<file path="src/rtl/pc_pkg.sv">
// Shared types and constants for the program-counter unit.
package pc_pkg;

  // Next-PC source selected by the control FSM.
  typedef enum logic [1:0] {
    PC_SEQ    = 2'd0,
    PC_TARGET = 2'd1,
    PC_EPC    = 2'd2,
    PC_HOLD   = 2'd3
  } pc_src_e;

  // Reason recorded for the most recent trap.
  typedef enum logic {
    TRAP_EXT      = 1'b0,
    TRAP_MISALIGN = 1'b1
  } trap_cause_e;

  // Instruction size in bytes; sequential fetch advances by this amount.
  localparam int unsigned INSN_BYTES = 4;

  // True when an address is word aligned (low two bits clear).
  function automatic logic is_aligned(input logic [1:0] lsbs);
    return (lsbs == 2'b00);
  endfunction

endpackage

</file>
<file path="src/rtl/pc_if.sv">
// Control/observation bundle between the control FSM and the PC unit.
interface pc_if
  import pc_pkg::*;
#(
  parameter int unsigned XLEN  = 32,
  parameter int unsigned CNT_W = 64
) ();

  // Requests from the control FSM.
  logic              pc_en;
  pc_src_e           pc_src;
  logic [XLEN-1:0]   target;
  logic              trap_req;

  // State published by the PC unit.
  logic [XLEN-1:0]   pc;
  logic [XLEN-1:0]   pc_old;
  logic [XLEN-1:0]   epc;
  logic              trap_taken;
  logic              trap_cause;
  logic [CNT_W-1:0]  cycles;
  logic [CNT_W-1:0]  instret;

  // Control FSM side: issues updates and observes the PC state.
  modport master (
    output pc_en, pc_src, target, trap_req,
    input  pc, pc_old, epc, trap_taken, trap_cause, cycles, instret
  );

  // PC unit side: consumes updates and owns the PC state.
  modport slave (
    input  pc_en, pc_src, target, trap_req,
    output pc, pc_old, epc, trap_taken, trap_cause, cycles, instret
  );

endinterface

</file>
<file path="src/rtl/pc_event_counter.sv">
// Wrapping event counter, cleared asynchronously while reset is low.
module pc_event_counter #(
  parameter int unsigned W = 64
) (
  input  logic         clk,
  input  logic         reset,
  input  logic         inc,
  output logic [W-1:0] count
);

  // Advance by one on every enabled edge; wraps at 2^W naturally.
  always_ff @(posedge clk or negedge reset) begin
    if (!reset) begin
      count <= '0;
    end else if (inc) begin
      count <= count + W'(1);
    end
  end

endmodule

</file>
<file path="src/rtl/pc_unit.sv">
// Program-counter unit: next-PC selection, trap redirection, history and counters.
module pc_unit
  import pc_pkg::*;
#(
  parameter int unsigned     XLEN         = 32,
  parameter logic [XLEN-1:0] RESET_VECTOR = XLEN'(32'h0000_1000),
  parameter logic [XLEN-1:0] TRAP_VECTOR  = XLEN'(32'h0000_0100),
  parameter int unsigned     CNT_W        = 64
) (
  input  logic clk,
  input  logic reset,
  pc_if.slave  bus
);

  // Vectors must be fetchable addresses.
  if (RESET_VECTOR[1:0] != 2'b00) begin : g_bad_reset_vector
    $error("pc_unit: RESET_VECTOR low two bits must be zero");
  end
  if (TRAP_VECTOR[1:0] != 2'b00) begin : g_bad_trap_vector
    $error("pc_unit: TRAP_VECTOR low two bits must be zero");
  end

  logic [XLEN-1:0] nxt;
  logic            update;
  logic            misalign;
  logic            commit;

  // Candidate next address for the requested source.
  always_comb begin
    nxt = bus.pc;
    unique case (bus.pc_src)
      PC_SEQ:    nxt = bus.pc + XLEN'(INSN_BYTES);
      PC_TARGET: nxt = bus.target;
      PC_EPC:    nxt = bus.epc;
      PC_HOLD:   nxt = bus.pc;
      default:   nxt = bus.pc;
    endcase
  end

  // Classify the cycle: external trap outranks a misaligned fault, which outranks a commit.
  always_comb begin
    update   = bus.pc_en && (bus.pc_src != PC_HOLD);
    misalign = update && !is_aligned(nxt[1:0]);
    commit   = update && !misalign && !bus.trap_req;
  end

  // PC, history, trap bookkeeping.
  always_ff @(posedge clk or negedge reset) begin
    if (!reset) begin
      bus.pc         <= RESET_VECTOR;
      bus.pc_old     <= RESET_VECTOR;
      bus.epc        <= '0;
      bus.trap_taken <= 1'b0;
      bus.trap_cause <= TRAP_EXT;
    end else if (bus.trap_req) begin
      bus.pc         <= TRAP_VECTOR;
      bus.pc_old     <= bus.pc;
      bus.epc        <= bus.pc;
      bus.trap_taken <= 1'b1;
      bus.trap_cause <= TRAP_EXT;
    end else if (misalign) begin
      // The faulting instruction's own PC is what the handler returns to.
      bus.pc         <= TRAP_VECTOR;
      bus.pc_old     <= bus.pc;
      bus.epc        <= bus.pc;
      bus.trap_taken <= 1'b1;
      bus.trap_cause <= TRAP_MISALIGN;
    end else if (commit) begin
      bus.pc         <= nxt;
      bus.pc_old     <= bus.pc;
      bus.trap_taken <= 1'b0;
    end else begin
      bus.trap_taken <= 1'b0;
    end
  end

  // Free-running cycle counter.
  pc_event_counter #(.W(CNT_W)) u_cycles (
    .clk   (clk),
    .reset (reset),
    .inc   (1'b1),
    .count (bus.cycles)
  );

  // Retired-update counter; trapping cycles do not retire.
  pc_event_counter #(.W(CNT_W)) u_instret (
    .clk   (clk),
    .reset (reset),
    .inc   (commit),
    .count (bus.instret)
  );

endmodule

</file>
<file path="src/flat_wrapper.sv">
// flat-port wrapper written by rule: the top's interface ports become plain ports
module pc_unit_flat import pc_pkg::*;
#(
  parameter int unsigned     XLEN         = 32,
  parameter logic [XLEN-1:0] RESET_VECTOR = XLEN'(32'h0000_1000),
  parameter logic [XLEN-1:0] TRAP_VECTOR  = XLEN'(32'h0000_0100),
  parameter int unsigned     CNT_W        = 64
)
  (clk, reset, bus_pc_en, bus_pc_src, bus_target, bus_trap_req, bus_pc, bus_pc_old, bus_epc, bus_trap_taken, bus_trap_cause, bus_cycles, bus_instret);
  pc_if #(.XLEN(XLEN), .CNT_W(CNT_W)) bus_i ();
  input  logic clk;
  input  logic reset;
  input wire logic [$bits(bus_i.pc_en)-1:0] bus_pc_en;
  input wire logic [$bits(bus_i.pc_src)-1:0] bus_pc_src;
  input wire logic [$bits(bus_i.target)-1:0] bus_target;
  input wire logic [$bits(bus_i.trap_req)-1:0] bus_trap_req;
  output wire logic [$bits(bus_i.pc)-1:0] bus_pc;
  output wire logic [$bits(bus_i.pc_old)-1:0] bus_pc_old;
  output wire logic [$bits(bus_i.epc)-1:0] bus_epc;
  output wire logic [$bits(bus_i.trap_taken)-1:0] bus_trap_taken;
  output wire logic [$bits(bus_i.trap_cause)-1:0] bus_trap_cause;
  output wire logic [$bits(bus_i.cycles)-1:0] bus_cycles;
  output wire logic [$bits(bus_i.instret)-1:0] bus_instret;
  assign bus_i.pc_en = bus_pc_en;
  assign bus_i.pc_src = bus_pc_src;
  assign bus_i.target = bus_target;
  assign bus_i.trap_req = bus_trap_req;
  assign bus_pc = bus_i.pc;
  assign bus_pc_old = bus_i.pc_old;
  assign bus_epc = bus_i.epc;
  assign bus_trap_taken = bus_i.trap_taken;
  assign bus_trap_cause = bus_i.trap_cause;
  assign bus_cycles = bus_i.cycles;
  assign bus_instret = bus_i.instret;
  pc_unit #(.XLEN(XLEN), .RESET_VECTOR(RESET_VECTOR), .TRAP_VECTOR(TRAP_VECTOR), .CNT_W(CNT_W)) u_core (.clk(clk), .reset(reset), .bus(bus_i));
endmodule
</file>
<file path="config.mk">
export PLATFORM = asap7
export DESIGN_NAME = pc_unit_flat
export DESIGN_NICKNAME = d
export VERILOG_FILES = /design/src/rtl/pc_pkg.sv /design/src/rtl/pc_if.sv /design/src/rtl/pc_event_counter.sv /design/src/rtl/pc_unit.sv /design/src/flat_wrapper.sv
export SDC_FILE = /design/constraint.sdc
export NUM_CORES = 1
export LEC_CHECK = 0
export BUFFER_PORTS_ARGS = -buffer_cell BUFx4_ASAP7_75t_R
export CAP_MARGIN = 5
export CORE_AREA = 1.5 1.5 25.6 19.8
export CORNER = TC
export DETAILED_ROUTE_END_ITERATION = 10
export DIE_AREA = 0 0 27.1 21.3
export GPL_TIMING_DRIVEN = 1
export HOLD_SLACK_MARGIN = 15.0
export MAX_ROUTING_LAYER = M5
export PLACE_DENSITY = 0.65
export SLEW_MARGIN = 5
export SYNTH_ARGS = -nofsm -noshare
export SYNTH_HDL_FRONTEND = slang
export SYNTH_SLANG_ARGS = --single-unit
</file>
<file path="constraint.sdc">
# times in ps, capacitances in fF
create_clock -name clk -period 350 [get_ports clk]
set_input_delay 35 -clock clk [delete_from_list [all_inputs] [get_ports clk]]
set_output_delay 35 -clock clk [all_outputs]
set_load 3 [all_outputs]
</file>
<file path="asap7_excerpts/config.mk">
# From asap7/config.mk (excerpt)
# The design's config.mk overrides what is set with ?=.
export DONT_USE_CELLS          = *x1p*_ASAP7* *xp*_ASAP7*
export DONT_USE_CELLS          += SDF* ICG*
export PLACE_DENSITY ?= 0.60
export MIN_ROUTING_LAYER       ?= M2
export MIN_CLK_ROUTING_LAYER   ?= M4
export MAX_ROUTING_LAYER       ?= M7
</file>
<file path="asap7_excerpts/tech.lef">
# From asap7/lef/asap7_tech_1x_201209.lef (excerpt)
LAYER M2
  TYPE ROUTING ;
  DIRECTION HORIZONTAL ;
  WIDTH 0.018 ;
  PITCH 0.045 0.036 ;
END M2
LAYER M3
  TYPE ROUTING ;
  DIRECTION VERTICAL ;
  PITCH 0.036 ;
  WIDTH 0.018 ;
END M3
LAYER M4
  TYPE ROUTING ;
  DIRECTION HORIZONTAL ;
  PITCH 0.048 ;
  WIDTH 0.024 ;
END M4
LAYER M5
  TYPE ROUTING ;
  DIRECTION VERTICAL ;
  PITCH 0.048 ;
  WIDTH 0.024 ;
END M5
LAYER M6
  TYPE ROUTING ;
  DIRECTION HORIZONTAL ;
  PITCH 0.064 ;
  WIDTH 0.032 ;
END M6
LAYER M7
  TYPE ROUTING ;
  DIRECTION VERTICAL ;
  PITCH 0.064 ;
  WIDTH 0.032 ;
  TYPE ROUTING ;
  DIRECTION VERTICAL ;
END M7
# From asap7/lef/asap7sc7p5t_28_R_1x_220121a.lef (excerpt)
SITE asap7sc7p5t
  CLASS CORE ;
  SIZE 0.054 BY 0.270 ;
END asap7sc7p5t
</file>
<file path="asap7_excerpts/setRC.tcl">
# From asap7/setRC.tcl (excerpt)
# kohm/um and fF/um, for estimates until the routed wires are extracted.
set_layer_rc -layer M2 -resistance 4.62311E-02 -capacitance 1.84542E-01
set_layer_rc -layer M3 -resistance 3.63251E-02 -capacitance 1.53955E-01
set_layer_rc -layer M4 -resistance 2.03083E-02 -capacitance 1.89434E-01
set_layer_rc -layer M5 -resistance 1.93005E-02 -capacitance 1.71593E-01
set_layer_rc -layer M6 -resistance 1.18619E-02 -capacitance 1.76146E-01
set_layer_rc -layer M7 -resistance 1.25311E-02 -capacitance 1.47030E-01
set_wire_rc -signal -resistance 3.23151E-02 -capacitance 1.73323E-01
set_wire_rc -clock -resistance 5.13971E-02 -capacitance 1.44549E-01
</file>
<file path="asap7_excerpts/cells.lib">
/* Excerpt of the cell library that the flow read, with its values unchanged. It holds, for a
   selection of cell families, the type with the most instances after synthesis. It also covers part
   of the worst setup path after layout. Some of that path's arcs have their delay table, with only
   the index points near the path's slews and loads. Where several tables fit an arc's edges, the
   slowest sets its delay; tables that set no delay on this path are left out. Units and nominal
   conditions, the same in each file, are given once. Everything else is left out. */
/* asap7/lib/NLDM/asap7sc7p5t_INVBUF_RVT_TT_nldm_220122.lib.gz */
library (asap7sc7p5t_INVBUF_RVT_TT_nldm_211120) {
  delay_model : table_lookup;
  capacitive_load_unit (1,ff);
  leakage_power_unit : "1pW";
  time_unit : "1ps";
  voltage_unit : "1V";
  nom_temperature : 25;
  nom_voltage : 0.7;
  operating_conditions (PVT_0P7V_25C) {
    process : 1;
    temperature : 25;
    voltage : 0.7;
  }
  cell (INVx1_ASAP7_75t_R) {
    area : 0.04374;
    leakage_power () {
      value : 51.1588;
    }
    pin (Y) {
      direction : output;
      function : "!A";
    }
    pin (A) {
      direction : input;
      capacitance : 0.619928;
      rise_capacitance : 0.619928;
      fall_capacitance : 0.619647;
    }
  }
}
/* asap7/lib/NLDM/asap7sc7p5t_SEQ_RVT_TT_nldm_220123.lib */
library (asap7sc7p5t_SEQ_RVT_TT_nldm_220123) {
  lu_table_template (delay_template_7x7) {
    variable_1 : input_net_transition;
    variable_2 : total_output_net_capacitance;
  }
  cell (DFFASRHQNx1_ASAP7_75t_R) {
    area : 0.37908;
    leakage_power () {
      value : 288.555;
    }
    pin (QN) {
      direction : output;
      function : "IQN";
      timing () {
        related_pin : "CLK";
        timing_sense : non_unate;
        timing_type : rising_edge;
        cell_fall (delay_template_7x7) {
          index_1 ("10, 20");
          index_2 ("1.44, 2.88, 5.76");
          values ( \
            "59.8579, 68.9454, 82.3745", \
            "63.2169, 72.3062, 85.7377" \
          );
        }
      }
    }
    pin (CLK) {
      direction : input;
      capacitance : 0.462899;
      rise_capacitance : 0.462899;
      fall_capacitance : 0.461096;
    }
    pin (D) {
      direction : input;
      capacitance : 0.561679;
      rise_capacitance : 0.561679;
      fall_capacitance : 0.558755;
    }
    pin (RESETN) {
      direction : input;
      capacitance : 0.73979;
      rise_capacitance : 0.73979;
      fall_capacitance : 0.737324;
    }
    pin (SETN) {
      direction : input;
      capacitance : 1.07945;
      rise_capacitance : 1.07724;
      fall_capacitance : 1.07945;
    }
    ff (IQN,IQNN) {
      clear : "!SETN";
      clocked_on : "CLK";
      next_state : "!D";
      preset : "!RESETN";
    }
  }
}
/* asap7/lib/NLDM/asap7sc7p5t_SIMPLE_RVT_TT_nldm_211120.lib.gz */
library (asap7sc7p5t_SIMPLE_RVT_TT_nldm_211120) {
  lu_table_template (delay_template_7x7_x1) {
    variable_1 : input_net_transition;
    variable_2 : total_output_net_capacitance;
  }
  cell (OR3x1_ASAP7_75t_R) {
    area : 0.08748;
    pin (Y) {
      direction : output;
      function : "(A) + (B) + (C)";
      timing () {
        related_pin : "C";
        timing_sense : positive_unate;
        timing_type : combinational;
        cell_fall (delay_template_7x7_x1) {
          index_1 ("10, 20, 40");
          index_2 ("1.44, 2.88");
          values ( \
            "32.6708, 38.621", \
            "34.7543, 40.6799", \
            "38.4776, 44.4442" \
          );
        }
      }
    }
    pin (A) {
      direction : input;
      capacitance : 0.591509;
      rise_capacitance : 0.591509;
      fall_capacitance : 0.589412;
    }
    pin (B) {
      direction : input;
      capacitance : 0.553062;
      rise_capacitance : 0.541743;
      fall_capacitance : 0.553062;
    }
    pin (C) {
      direction : input;
      capacitance : 0.553348;
      rise_capacitance : 0.540973;
      fall_capacitance : 0.553348;
    }
  }
  cell (OR4x2_ASAP7_75t_R) {
    area : 0.11664;
    pin (Y) {
      direction : output;
      function : "(A) + (B) + (C) + (D)";
      timing () {
        related_pin : "B";
        timing_sense : positive_unate;
        timing_type : combinational;
        cell_fall (delay_template_7x7_x1) {
          index_1 ("5, 10, 20");
          index_2 ("2.88, 5.76, 11.52");
          values ( \
            "47.8234, 55.2315, 67.2003", \
            "48.8869, 56.2745, 68.2831", \
            "51.0314, 58.4394, 70.4482" \
          );
        }
      }
    }
    pin (A) {
      direction : input;
      capacitance : 0.594252;
      rise_capacitance : 0.594252;
      fall_capacitance : 0.593237;
    }
    pin (B) {
      direction : input;
      capacitance : 0.551577;
      rise_capacitance : 0.539858;
      fall_capacitance : 0.551577;
    }
    pin (C) {
      direction : input;
      capacitance : 0.548324;
      rise_capacitance : 0.536945;
      fall_capacitance : 0.548324;
    }
    pin (D) {
      direction : input;
      capacitance : 0.565738;
      rise_capacitance : 0.553435;
      fall_capacitance : 0.565738;
    }
  }
  cell (OR5x1_ASAP7_75t_R) {
    area : 0.11664;
    pin (Y) {
      direction : output;
      function : "(A) + (B) + (C) + (D) + (E)";
      timing () {
        related_pin : "E";
        timing_sense : positive_unate;
        timing_type : combinational;
        cell_fall (delay_template_7x7_x1) {
          index_1 ("20, 40");
          index_2 ("1.44, 2.88, 5.76");
          values ( \
            "52.9409, 60.2208, 72.0801", \
            "56.1852, 63.4548, 75.3126" \
          );
        }
      }
    }
    pin (A) {
      direction : input;
      capacitance : 0.516661;
      rise_capacitance : 0.516661;
      fall_capacitance : 0.515297;
    }
    pin (B) {
      direction : input;
      capacitance : 0.469667;
      rise_capacitance : 0.458156;
      fall_capacitance : 0.469667;
    }
    pin (C) {
      direction : input;
      capacitance : 0.468006;
      rise_capacitance : 0.456165;
      fall_capacitance : 0.468006;
    }
    pin (D) {
      direction : input;
      capacitance : 0.468636;
      rise_capacitance : 0.457041;
      fall_capacitance : 0.468636;
    }
    pin (E) {
      direction : input;
      capacitance : 0.505944;
      rise_capacitance : 0.493509;
      fall_capacitance : 0.505944;
    }
  }
  cell (XNOR2x2_ASAP7_75t_R) {
    area : 0.16038;
    leakage_power () {
      value : 236.537;
    }
    pin (Y) {
      direction : output;
      function : "(A * B) + (!A * !B)";
      timing () {
        related_pin : "B";
        timing_sense : negative_unate;
        timing_type : combinational;
        when : "!A";
        cell_rise (delay_template_7x7_x1) {
          index_1 ("10, 20");
          index_2 ("1.44, 2.88, 5.76");
          values ( \
            "29.7374, 33.0178, 39.0257", \
            "32.7222, 36.0274, 42.0367" \
          );
        }
      }
    }
    pin (A) {
      direction : input;
      capacitance : 0.972655;
      rise_capacitance : 0.968393;
      fall_capacitance : 0.972655;
    }
    pin (B) {
      direction : input;
      capacitance : 0.940348;
      rise_capacitance : 0.940348;
      fall_capacitance : 0.83577;
    }
  }
}
</file>
# Word-level counts from Yosys, hierarchy flattened
# Index checks and enable logic that the tools add are counted.
# totals
ram_bits,0
latchBits,0
in_bits,38
register_bits,226
romBits,0
mem_count,0
# classes
add_sub_neg,3
reduce_logical,12
shifts,0
n_bitwise,0
magnitude_cmp,0
div_mod_pow,0
n_mul,0
n_mux,13
eq_ne,5
# ops
cell,n
two-way mux 32 bit,8
"adder 64 x 1 -> 64 bit, second input constant",2
one-hot mux 32 bit (4 select lines),1
"adder 32 x 3 -> 32 bit, second input constant",1
"equality test 2 bit, second input constant",2
logical AND 1 bit,4
zero test 2 bit,2
two-way mux 1 bit,4
zero test 1 bit,3
"!= test 3 x 2 -> 1 bit, second input constant",1
nonzero test 3 bit,1
"equality test 2 x 1 -> 1 bit, second input constant",1
"!= test 2 bit, second input constant",1
AND reduction 2 bit,1
nonzero test 2 bit,1

# Logic depth before layout (Yosys ltp)
# logic_depth
depth_word,11
mapped_depth,9
mapped_depth_nobuf,6

# Modules after synthesis
# A second synthesis with hierarchy kept.
# hier_totals
cells_unflattened,1252
area_unflattened_um2,183.941
# by_module_without_submodules
module,cells_per_inst,n_inst,area_each_um2,seq_area_each_um2
pc_event_counter,338,2,51.453,24.261
pc_unit,576,1,81.036,37.150

# Worst setup path before layout
# No wires, ideal clock.
# synth_timing
kind,register to register
from,register u_core.u_cycles.count[0]
to,register u_core.u_cycles.count[52]
period_less_slack_ps,378.8
setup_ps,18.9
t_required_ps,331.1
stages_incl_launch_ff,8
t_arrival_ps,359.8
slack_ps,-28.8
path_cell_list,DFFASRHQNx1 OR4x1 OR4x1 BUFx3 OR3x1 OR2x2 OR5x1 XNOR2x2
# synth_between
elab_chain_len,1
# synth_lines
item,line_no,source
from (decl),pc_event_counter.sv:8,output logic [W-1:0] count
from (signal assigned),pc_event_counter.sv:16,count <= count + W'(1);
adder 64 x 1 -> 64 bit,pc_event_counter.sv:16,
# No other way between the ends.
# A chain may end at the register's enable or synchronous reset.

# Final worst setup path
# layout_timing
from,register u_core.u_instret.count[12]
to,register u_core.u_instret.count[60]
# layout_between
elab_chain_len,1
# layout_lines
item,line_no
from (decl),pc_event_counter.sv:8
from (signal assigned),pc_event_counter.sv:16
adder 64 x 1 -> 64 bit,pc_event_counter.sv:16
# No other way between the ends.

# Cells and area after synthesis, for the excerpt's cell types
# synth_cells_by_type
cell,n,total_area_um2
INVx1,234,10.235
DFFASRHQNx1,226,85.672
XNOR2x2,100,16.038
OR3x1,89,7.786
OR5x1,25,2.916
types not in the excerpt (26),491,49.339
total,1165,171.986

# Slew, load and delay along the final worst setup path
# With extracted wires. A load is pins plus wire; the timer also models wire resistance, so a delay can differ from the table's value at that load.
# layout_launch
kind,register to register
launch_clk_at_ps,82.1
# layout_path_arcs
cell,arc,edge_in_out,input_wire_delay_ps,input_slew_ps,fanout,load_cap_fF,cell_delay_ps,out_arrival_ps
DFFASRHQNx1,CLK to QN,rise to fall,0.0,16.6,2,1.48,62.3,144.4
OR5x1,E to Y,fall to fall,0.2,28.0,2,1.70,55.4,200.0
OR5x1,C to Y,fall to fall,0.2,23.8,3,2.57,56.9,257.1
OR3x1,C to Y,fall to fall,0.6,30.4,2,1.48,36.8,294.5
OR4x2,B to Y,fall to fall,0.2,17.4,7,5.87,57.2,351.8
OR4x1,C to Y,fall to fall,1.9,35.2,1,0.91,43.0,396.8
XNOR2x2,B to Y,fall to rise,0.1,15.6,1,0.67,29.6,426.4
# layout_path_end
t_arrival_ps,426.5
t_required_ps,413.4
slack_ps,-13.2

==> impl_summary.md <==
Setup path
The most frequent cell on the critical path is OR5x1. The cell with the largest stage delay on the worst path is DFFASRHQNx1. The critical path class is flip-flop to flip-flop.

The path depth of the worst reg2reg path is 6. STA classifies the critical path startpoint as a flip-flop. Walking the worst path, the cells encountered are OR5x1 > OR5x1 > OR3x1 > OR4x2 > OR4x1 > XNOR2x2. The cell class contributing the biggest share of worst-path delay is simple AND/OR/NAND/NOR gates. The source of the critical timing path is u_core.u_instret.count[12]$_DFFE_PN0P_. For flop-to-flop paths, the worst setup slack is -13 ps. The startpoint identified for the worst register-to-register timing path is u_core.u_instret.count[12]$_DFFE_PN0P_. In this run the critical register-to-register path is captured at u_core.u_instret.count[60]$_DFFE_PN0P_. The highest cell delay on the worst timing path is 62 ps. The largest fanout on the critical path is 7. Data arrives at the worst endpoint at 427 ps. STA classifies the critical path endpoint as a flip-flop. The data required time of the critical path is 413 ps. The critical path contains buffers and inverters numbering 0 combined.

Run status
The run finished, with violations left. The checks that failed: negative setup slack.

Routing
The final layout contains routed wiring with a total length of 4.68 mm. The count of nets left with antenna violations after detail routing is 0. Dividing the detail-routed wire length by the instance count gives 2.37 um. The M3 wire length is 2.11 mm. The M4 routed wirelength is 524 um.

For this run, design rule violations remaining after detail routing come to 0. Dividing the detail-routed via count by the number of cells gives 6.97. The number of violations reported at the end of detailed-routing iteration 0 is 326. In the final routing, the length of wire on M2 measures 1.88 mm. The length of the first detailed-routing pass in iterations is 4. The number of vias after detailed routing is 13800.

Timing
For the final database, setup skew stands at 9.79 ps. The final hold slack is 18.1 ps. The setup violation total in the final timing report is 22. The post-route minimum period is 363 ps.

Static timing analysis puts the maximum clock frequency at 2.75 GHz. Setup repair after global routing could not meet its margin everywhere. The final worst-path cycle share is 104%. The final-report hold violation count is 0. Setup slack on the critical path of the routed design comes to -13.2 ps. The number of pins exceeding their max-slew limit in the final report is 0.

The transition time at the pin with the least slew margin is 134 ps. The relative slew slack is 58.0%. Summed over all failing endpoints, the final setup total negative slack is -114 ps.

Yosys
After synthesis, flip-flops and latches occupy 49.8% of the total area. The flip-flop and latch count after synthesis is 226. The top-area cell type share of the netlist area is 49.8%. The share of synthesized registers carrying an async set or reset is 100%. In the post-synthesis netlist, the biggest area contributors are DFFASRHQNx1, XNOR2x2, INVx1. The cell with the most instances after synthesis is INVx1.

The cell type with the largest total area after synthesis is DFFASRHQNx1. By count the netlist is led by INVx1, DFFASRHQNx1, XNOR2x2, OR4x1, OR3x1. In this run the cell area of the synthesized design comes to 172 um2. The count of unique library cells instantiated by Yosys is 31. After technology mapping, the gate count stands at 1165. In the synthesized netlist the dominant register cell turns out to be DFFASRHQNx1. The total number of yosys warnings is 1. In this run the mean area of a mapped cell was 0.148 um2.

CTS
Counting every sink on the clock net gives 226. The clock insertion delay at the later pin of the skew report is 85 ps. The maximum clock insertion buffer count is 3. The depth of the CTS H-tree is 1. TritonCTS built the clock tree. The root cell of the clock tree is BUFx8.

The TritonCTS buffer count is 14. Clock-pin slew was measured on the worst setup and hold paths at 20 ps.

GRT
The pin count of the biggest net entering global routing is 71. The number of global-route vias before repair is 12500. The wire length of the first global-routing pass is 7.08 mm. The global router's overall resource usage is 12.4%.

After global routing the overflow that remains totals 0.

Placement
Routability-driven placement finished with a final weighted congestion of 0.627. The HPWL after detailed placement is 3.52 mm. Once placement finished, the instance area stood at 223 um2.

Before CTS, the worst setup slack after placement is -20.0 ps. During placement, the flow inserted port buffers numbering 263.

Layout
In the final design database the tool counted 1871 nets. The number of antenna diodes in the final layout is 0. The finished cells cover 233 um2. Relative to the synthesized area, the layout overhead comes to 35.6%. The share of layout cells above drive strength 1 is 41.1%.

Floorplan
Once the floorplan was initialized, standard cells occupied 39.5% of the core. The floorplan row count is 67. The floorplan step defined a die boundary enclosing 577 um2. The area of the core region is 436 um2. The die is 27.1 um wide. The I/O pin total is 264. The floorplan die height is 21.3 um.

Power
The worst vdd rail ir drop is 0.00318 V. In this run the power density over the cells is 6660 nW/um2. The total power of the final layout is 0.00155 W. In this run the static leakage power is 203 nW.

Run
The number of violations of the max-capacitance limit is 0.

Worst hold path
The worst min-delay path category is input pin to asynchronous set/reset pin.
[per-layer routing]
metal / global-route usage (%) / share of wire, % / vias up
M7: - / 0 / -
M6: - / 0 / 0
M5: 1.77 / 3.6 / 0
M4: 3.04 / 11 / 174
M3: 17.8 / 45 / 909
M2: 24.1 / 40 / 7692
M1: - / - / 4984
[worst min-delay path, cell delays in order]
cell,delay [ps]
BUFx2,13
BUFx2,16
BUFx2,17
BUFx6f,19
BUFx2,29
[per-stage QoR]
step,std cells,util (%)
global route,1975,53.5
detailed placement,1895,51.2
CTS,1966,53.3
finish,1975,53.5
floorplan,1390,-
global placement,1895,51.2
[cell type report]
cell class	instances	area, um2
timing repair buffer	472	45.2
inverter	234	10.2
sequential	226	85.7
clock inverter	3	0.219
tie	226	9.89
multi-input combinational	659	73.0
clock buffer	21	5.15
tap	134	3.91
fill	2244	202
[flip-flops by register name (all words and copies together), names as in the netlist]
register and cells:
u_core.bus.trap_cause 1, u_core.bus.pc 32, u_core.u_instret.count 64, u_core.u_cycles.count 64
u_core.bus.trap_taken 1, u_core.bus.pc_old 32, u_core.bus.epc 32
[logic make-up (layout without fill, tap and decap cells)]
family | after synthesis | in the layout | share of synthesized area (%)
AO/OA/AOI/OAI | 203 | 203 | 13.3
XOR/XNOR | 102 | 102 | 9.51
buffers and inverters | 279 | 730 | 7.91
flip-flops | 226 | 226 | 49.8
other | 1 | 226 | 0.0254
AND/OR/NAND/NOR | 354 | 354 | 19.5
[repair_timing]
action	4_1_cts	5_1_grt
endpoints found under the hold margin	101	0
hold buffers	42	0
pin swaps	23	23
endpoints found under the setup margin	29	44
setup buffers	5	9
[power breakdown]
part / switching (W) / internal (W) / total [W] / leakage (nW)
clock network: 0.000275 / 0.000307 / 0.000583 / 8.07
logic: 0.000203 / 0.000184 / 0.000387 / 160
registers: 0.0000225 / 0.000560 / 0.000583 / 35.3
[how the worst max path moves through the flow]
stage | end | slack [ps] | cells after the start
after floorplan | u_core.u_cycles.count[52]$_DFF_PN0_ | -21 | 7
after global placement | u_core.u_instret.count[45]$_DFFE_PN0P_ | -16 | 6
after detailed placement | u_core.u_instret.count[45]$_DFFE_PN0P_ | -20 | 6
after CTS | u_core.u_instret.count[36]$_DFFE_PN0P_ | -17 | 6
after global routing | u_core.u_instret.count[60]$_DFFE_PN0P_ | -20 | 6
final | u_core.u_instret.count[60]$_DFFE_PN0P_ | -13 | 6
[layout by cell type, fill, tap and decap left out, types with 6 or more instances in the layout]
cell         instances
AND2x2              24
OAI21x1             24
BUFx16f             12
BUFx4              262
AO21x1              28
OR4x1               86
AND4x1               6
AND3x1               6
OR5x1               25
NAND2x1             42
OR3x1               85
BUFx3              159
AO221x1              8
NOR2x1              31
TIEHIx1            226
OA21x2              79
AOI21x1              8
BUFx2               44
INVx1              234
XNOR2x2            100
BUFx6f               8
BUFx8                6
DFFASRHQNx1        226
OR2x2               32
AO22x1              37
(Power assumes the default switching activity.)
